$ cat src/rtl/hil_bridge_voltage_src.sv
// hil_bridge_voltage_src: averages synchronized H-bridge gate states over one plant step
// into a signed Q24.8 bridge voltage, with a sticky shoot-through fault that forces 0 V.
module hil_bridge_voltage_src #(
    parameter int WINDOW    = 10,
    parameter int RECIP     = 104858,
    parameter int SHOOT_MAX = 1,
    parameter int SYNC_STG  = 2
) (
    input  logic        clk,
    input  logic        rst,
    input  logic        en,
    input  logic [31:0] udc,
    input  logic        gate_hi,
    input  logic        gate_lo,
    input  logic        fault_clr,
    output logic [31:0] u_out,
    output logic        u_valid,
    output logic        fault,
    output logic [15:0] win_cnt
);
    typedef enum logic [1:0] {IDLE, RUN, FAULT} state_t;
    localparam logic signed [22:0] RCP  = 23'(RECIP);
    localparam logic signed [71:0] YMAX = 72'sd2147483647;
    localparam logic signed [71:0] YMIN = -72'sd2147483648;
    state_t state, state_nxt;
    logic [SYNC_STG-1:0] sh, sl;
    logic hs, ls, both, trans, win_end, v1;
    logic [15:0] n_hi, n_lo, hi_n, lo_n, shoot, shoot_n;
    logic signed [31:0] udc_q;
    logic signed [16:0] diff;
    logic signed [48:0] p1;
    logic signed [71:0] y;
    logic [31:0] sat;
    always_comb begin
        hs        = sh[SYNC_STG-1];
        ls        = sl[SYNC_STG-1];
        both      = hs & ls;
        shoot_n   = both ? shoot + 16'd1 : 16'd0;
        state_nxt = !en ? IDLE : state == IDLE ? RUN :
                    state == RUN ? (shoot_n >= 16'(SHOOT_MAX) ? FAULT : RUN) :
                    (fault_clr && !both ? RUN : FAULT);
        trans     = state_nxt != state;
        win_end   = state != IDLE && win_cnt == 16'(WINDOW - 1);
        hi_n      = n_hi + {15'd0, hs & !ls};
        lo_n      = n_lo + {15'd0, ls & !hs};
        // a FAULT window feeds a zero difference so its pulse carries 0 V
        diff      = state == RUN ? 17'(hi_n) - 17'(lo_n) : 17'sd0;
        y         = (72'(p1) * 72'(RCP)) >>> 20;
        sat       = y > YMAX ? 32'h7fff_ffff : y < YMIN ? 32'h8000_0000 : y[31:0];
    end
    always_ff @(posedge clk or negedge rst) begin
        if (!rst) begin
            sh      <= '0;
            sl      <= '0;
            state   <= IDLE;
            fault   <= 1'b0;
            shoot   <= '0;
            win_cnt <= '0;
            n_hi    <= '0;
            n_lo    <= '0;
            udc_q   <= '0;
            p1      <= '0;
            v1      <= 1'b0;
            u_valid <= 1'b0;
            u_out   <= '0;
        end else begin
            sh      <= {sh[SYNC_STG-2:0], gate_hi};
            sl      <= {sl[SYNC_STG-2:0], gate_lo};
            state   <= state_nxt;
            fault   <= state_nxt == FAULT;
            shoot   <= state == RUN && state_nxt == RUN ? shoot_n : 16'd0;
            win_cnt <= state_nxt == IDLE || (trans && state_nxt == RUN) || win_end ? 16'd0 : win_cnt + 16'd1;
            n_hi    <= state_nxt != RUN || trans || win_end ? 16'd0 : hi_n;
            n_lo    <= state_nxt != RUN || trans || win_end ? 16'd0 : lo_n;
            if (state == RUN && win_cnt == 16'd0) udc_q <= udc;
            // any state change discards results still in flight
            v1      <= win_end && !trans;
            p1      <= 49'(udc_q) * 49'(diff);
            u_valid <= v1 && !trans;
            u_out   <= state_nxt != RUN ? 32'd0 : v1 && !trans ? sat : u_out;
        end
    end
endmodule

$ cat config.mk
export PLATFORM = asap7
export DESIGN_NAME = hil_bridge_voltage_src
export DESIGN_NICKNAME = d
export VERILOG_FILES = /design/src/rtl/hil_bridge_voltage_src.sv
export SDC_FILE = /design/constraint.sdc
export NUM_CORES = 2
export LEC_CHECK = 0
export BUFFER_PORTS_ARGS = -buffer_cell BUFx2_ASAP7_75t_R
export CAP_MARGIN = 25
export CORE_ASPECT_RATIO = 2
export CORE_MARGIN = 3
export CORE_UTILIZATION = 35
export CORNER = TC
export CTS_CLUSTER_DIAMETER = 25
export DETAILED_ROUTE_END_ITERATION = 7
export PLACE_DENSITY = 0.54
export SYNTH_ARGS = -nofsm -noshare
export SYNTH_HDL_FRONTEND = slang
export SYNTH_SLANG_ARGS = --single-unit
$ cat constraint.sdc
# times in ps, capacitances in fF
create_clock -name clk -period 3320 [get_ports clk]
set_input_delay 0 -clock clk [delete_from_list [all_inputs] [get_ports clk]]
set_output_delay 0 -clock clk [all_outputs]
set_load 10 [all_outputs]
# Word level (Yosys, flattened, before mapping)
# Cells that the tools add are included.
dict set report classes {
  order_cmp 3
  n_mul 2
  eq_ne 6
  n_bitwise 3
  reduce_logical 20
  addsub 5
  mux 15
}
# cell count
set op_table {}
lappend op_table {{$mux W32} 4}
lappend op_table {{$mux W16} 5}
lappend op_table {{$mul A49 B17 Y66 const B} 1}
lappend op_table {{$mul A32 B17 Y49} 1}
lappend op_table {{$gt A47 B32 Y1 const B} 1}
lappend op_table {{$lt A47 B32 Y1 const B} 1}
lappend op_table {{$add A16 B1 Y16} 2}
lappend op_table {{$add A16 B1 Y16 const B} 2}
lappend op_table {{$mux W17} 1}
lappend op_table {{$sub A16 B16 Y17} 1}
lappend op_table {{$eq A16 B4 Y1 const B} 1}
lappend op_table {{$ge A16 B1 Y1 const B} 1}
lappend op_table {{$logic_not A16 Y1} 1}
lappend op_table {{$mux W2} 5}
lappend op_table {{$logic_and A1 B1 Y1} 7}
lappend op_table {{$eq A2 B1 Y1 const B} 2}
lappend op_table {{$logic_not A1 Y1} 4}
lappend op_table {{$logic_not A2 Y1} 2}
lappend op_table {{$logic_or A1 B1 Y1} 4}
lappend op_table {{$reduce_bool A2 Y1} 2}
lappend op_table {{$and A1 B1 Y1} 3}
lappend op_table {{$eq A2 B2 Y1 const B} 1}
lappend op_table {{$ne A2 B1 Y1 const B} 1}
lappend op_table {{$ne A2 B2 Y1} 1}
dict set report totals {
  inputBits 38
  reg_bits 186
  wordCells 67
}

# Logic depth before layout (Yosys ltp)
dict set report depth {
  ltp_word 12
  depth_mapped 48
}

# Worst setup path after synthesis
# Ideal clock, no wire load.
dict set report synth_timing {
  kind {reg2reg}
  start {register sh[1]}
  end {register p1[42]}
  t_required_ps 3301.2
  path_stages_with_launch 45
  period_less_slack_ps 1440.2
  slack_ps 1879.8
  n_path_buf 3
  arrival_ps 1421.4
  cell_sequence {DFFASRHQNx1 > BUFx2 > XNOR2x2 > AO21x1 > AO32x1 > INVx1 > FAx1 > INVx1 > OA21x2 > OA33x2 > BUFx3 > OR3x1 > AO221x1 > OA21x2 > OA21x2 > OA31x2 > AO221x1 > OA211x2 > [... 9 more ...] > INVx1 > FAx1 > INVx1 > FAx1 > INVx1 > FAx1 > XOR2x2 > AND2x2 > AND5x1 > INVx1 > AO21x1 > AO21x1 > AOI211x1 > AO21x1 > AOI21x1 > OA21x2 > OA211x2 > XNOR2x2}
}
dict set report synth_via {
  elab_chain_len 6
  elab_cells_between_ends 8
  cone_classes {add/sub: 3; mul: 1; mux: 1; bitwise: 2; reduce/logical: 1}
}
# item line_no
set synth_rtl {}
lappend synth_rtl {{start, declared} 26} ;# logic [SYNC_STG-1:0] sh, sl;
lappend synth_rtl {{start signal, assigned} 67} ;# sh <= {sh[SYNC_STG-2:0], gate_hi};
lappend synth_rtl {{$logic_not A1 Y1} 45} ;# lo_n = n_lo + {15'd0, ls & !hs};
lappend synth_rtl {{$and A1 B1 Y1} 45}
lappend synth_rtl {{$add A16 B1 Y16} 45}
lappend synth_rtl {{$sub A16 B16 Y17 *} 47} ;# diff = state == RUN ? 17'(hi_n) - 17'(lo_n) : 17'sd0;
lappend synth_rtl {{$mux W17 *} 47}
lappend synth_rtl {{$mul A32 B17 Y49 *} 78} ;# p1 <= 49'(udc_q) * 49'(diff);
lappend synth_rtl {{end signal, assigned} 78}
lappend synth_rtl {{end, declared} 31} ;# logic signed [48:0] p1;
# Mark *: on every way between the ends. The rest lies on a longest branch, timed or not.
# A chain may end at the register's enable or synchronous reset.

# Final worst setup path
dict set report layout_timing {
  start {register sl[1]}
  end {register p1[42]}
}
dict set report layout_via {
  elab_chain_len 6
  elab_cells_between_ends 8
  cone_classes {add/sub: 3; mul: 1; mux: 1; bitwise: 2; reduce/logical: 1}
}
# item line_no
set layout_rtl {}
lappend layout_rtl {{start, declared} 26}
lappend layout_rtl {{start signal, assigned} 68} ;# sl <= {sl[SYNC_STG-2:0], gate_lo};
lappend layout_rtl {{$logic_not A1 Y1} 44} ;# hi_n = n_hi + {15'd0, hs & !ls};
lappend layout_rtl {{$and A1 B1 Y1} 44}
lappend layout_rtl {{$add A16 B1 Y16} 44}
lappend layout_rtl {{$sub A16 B16 Y17 *} 47}
lappend layout_rtl {{$mux W17 *} 47}
lappend layout_rtl {{$mul A32 B17 Y49 *} 78}
# Marked as above.

==> flow_summary.ini <==
[critical_path]
worst_ep_arrival_time_ps = 1668
crit_path_frequent_cell = INVx1
start_kind = flop
crit_required_ps = 3370
cp_slowest_cell = FAx1
reg2reg_slack_ps = 1702
path_class = reg2reg
cp_max_fo = 33
worst_path_largest_cell_delay_ps = 116
end_kind = flop

[clock_tree]
htree_levels = 4
clk_latency_ps = 81
clk_path_buf_depth = 2
cts_tree = done
cts_buffers = 17
cts_sinks = 169
clkTransAtPathRegs_ps = 17
root_buffer = BUFx16f

[hold_path]
hold_path.class = in2async

[floorplan]
fp.dieW_microns = 35.5
row_count = 217
core_sq_um = 1730
ios = 88
dieArea_sq_um = 2310
die_h_microns = 65.1
initial_core_util = 0.353

[sta]
post-route-min-period_ps = 1618
slew_viol_final = 0
rsz0062_at_grt = false
fin_skew_ps = 16.2
finalSetupViolCount = 0
period_share = 0.487
fin_tns_setup_ps = 0
slew_headroom = 0.210
worst_pin_slew_ps = 253
hold_viol = 0
fmax_mhz = 618

[run]
maxCapViolCount = 0

[drt]
wirelength_mm = 14.6
vias = 41000
viasPerCell = 6.55
wl_m2_mm = 4.18
drt_iter0_markers = 900
final_antenna_net_count = 0
wl_per_cell_microns = 2.34
drc_errors = 0
dr_wl_m3_mm = 9.44
drt-pass1-iter-count = 6
m4WireLength_microns = 689

[grt]
grt_pass1_vias = 40900
grt-ovfl-total = 0
grt_pass1_wl_mm = 22.5
grt_max_degree = 68
grt_util_all_layers = 0.0771

[synthesis]
synthesis.area_sq_um = 610
yosys_warnings = 1
yosys_register_bits = 169
syn_inst = 5457
synth_cell_types = 45
synth_ff_type = DFFASRHQNx1
avgSynthCellArea_sq_um = 0.112
postSynth.asyncResetShare = 1.00
synth_seq_area_share = 0.105

[final_layout]
fillers = 8935
n_antenna_cell = 0
nets = 6441
finalInstanceArea_sq_um = 649
area_growth_pct = 6.34
drive_gt1_frac = 0.317
finalNonFillerCells = 6252

[placed_design]
dp_hpwl_mm = 12.6
portBuffers = 87
place.gp.congestion = 0.600
placed_area_sq_um = 625
place_inst = 6041

[status]
status = complete, no violations
-- per-stage QoR --
stage | hold slack (ps) | util | worst slack (ps)
CTS | 0.170 | 0.376 | 1698
finish | 13.8 | 0.376 | 1702
global route | 9.96 | 0.376 | 1641
detailed placement | 5.55 | 0.362 | 1717
global placement | 5.71 | 0.362 | 1698
floorplan | -21.2 | - | 1880
-- final cells by class --
cell class | instances | area (sq um) | share of cell area
Clock inverter | 13 | 3.21 | 0.00494
Sequential cell | 169 | 64.1 | 0.0987
Tie cell | 169 | 7.39 | 0.0114
Multi-Input combinational cell | 3614 | 465 | 0.716
Tap cell | 543 | 15.8 | 0.0244
Clock buffer | 19 | 7.70 | 0.0119
Timing Repair Buffer | 324 | 24.7 | 0.0380
Inverter | 1401 | 61.3 | 0.0944
-- sequential cells by signal, summed over array words and instances, names as in the netlist, 2 cells and up --
register,flops
n_hi,16
n_lo,16
p1,49
sh,2
sl,2
u_out,32
udc_q,32
win_cnt,16
-- synthesized netlist by cell type, types with 4 or more instances --
master	instances	area share
INVx1	1400	0.10
FAx1	707	0.24
NOR2x1	587	0.084
XNOR2x2	424	0.11
BUFx2	266	0.032
AND2x2	262	0.038
AO21x1	209	0.030
OR2x2	209	0.030
XOR2x2	196	0.052
NAND2x1	173	0.025
DFFASRHQNx1	169	0.10
MAJx2	152	0.033
OR3x1	147	0.021
OA21x2	138	0.023
AND3x1	120	0.017
AOI21x1	61	0.012
OA211x2	36	0.0069
OAI21x1	36	0.0069
OR4x1	25	0.0042
AND4x1	21	0.0035
AO221x1	18	0.0043
OA31x2	11	0.0039
AOI211x1	10	0.0029
NAND3x1	8	0.0021
AO32x1	7	0.0013
AND5x1	6	0.0011
AO22x1	6	0.0013
OA22x2	6	0.0014
OAI22x1	6	0.0014
AO31x2	5	0.0019
OR5x1	5	0.00096
AOI22x1	4	0.00096
-- routing by layer --
| metal | up-vias | global-route usage | part of all wire |
|---|---|---|---|
| M2 | 24600 | 0.130 | 0.29 |
| M4 | 159 | 0.00988 | 0.047 |
| M7 | - | 0 | 0 |
| M6 | 0 | 0 | 0 |
| M5 | 0 | 0.0143 | 0.022 |
| M3 | 1379 | 0.208 | 0.65 |
| M1 | 14900 | - | - |
-- worst paths after layout --
check                      cells past startpoint         to   start
max                                           43     p1[42]   sl[1]
min                                            5     p1[27]     rst
max reg2reg                                   43     p1[42]   sl[1]
min reg2reg                                    1      sh[1]   sh[0]
max in group asynchronous                      6  udc_q[21]     rst
min in group clk                               6   udc_q[9]  udc[9]
-- cells in the final DEF, fill, tap and decap left out, types with 25 or more instances in the layout --
| cell type | count |
|---|---|
| AO21x1 | 207 |
| OA211x2 | 36 |
| MAJx2 | 152 |
| INVx1 | 1400 |
| DFFASRHQNx1 | 169 |
| NAND2x1 | 173 |
| OAI21x1 | 36 |
| BUFx2 | 264 |
| NOR2x1 | 587 |
| OR4x1 | 25 |
| AND2x2 | 262 |
| XOR2x2 | 196 |
| AND3x1 | 120 |
| OR2x2 | 209 |
| TIEHIx1 | 169 |
| AOI21x1 | 61 |
| OR3x1 | 147 |
| XNOR2x2 | 424 |
| OA21x2 | 138 |
| FAx1 | 707 |
| BUFx3 | 57 |
-- cells by family after synthesis --
family,share of synthesized area
other cells,0.0000717
fa+ha+maj,0.269
simple gates,0.228
xor+xnor,0.164
flops,0.105
compound gates,0.101
buf+inv,0.133
-- repair_timing --
| action | 4_1_cts | 5_1_grt |
|---|---|---|
| setup buffers | 0 | 0 |
| hold buffers | 179 | 0 |
| hold endpoints to repair | 114 | 0 |
-- critical path, delay by kind of cell, from the launching register on --
family / cells / cell delay (ps)
simple gates: 7 / 235
xor+xnor: 2 / 93
flops: 1 / 108
buf+inv: 10 / 256
fa+ha+maj: 7 / 366
compound gates: 17 / 507
Power is not shown: default switching activity piles up to over one toggle a cycle in this logic, so the estimate is an artifact.
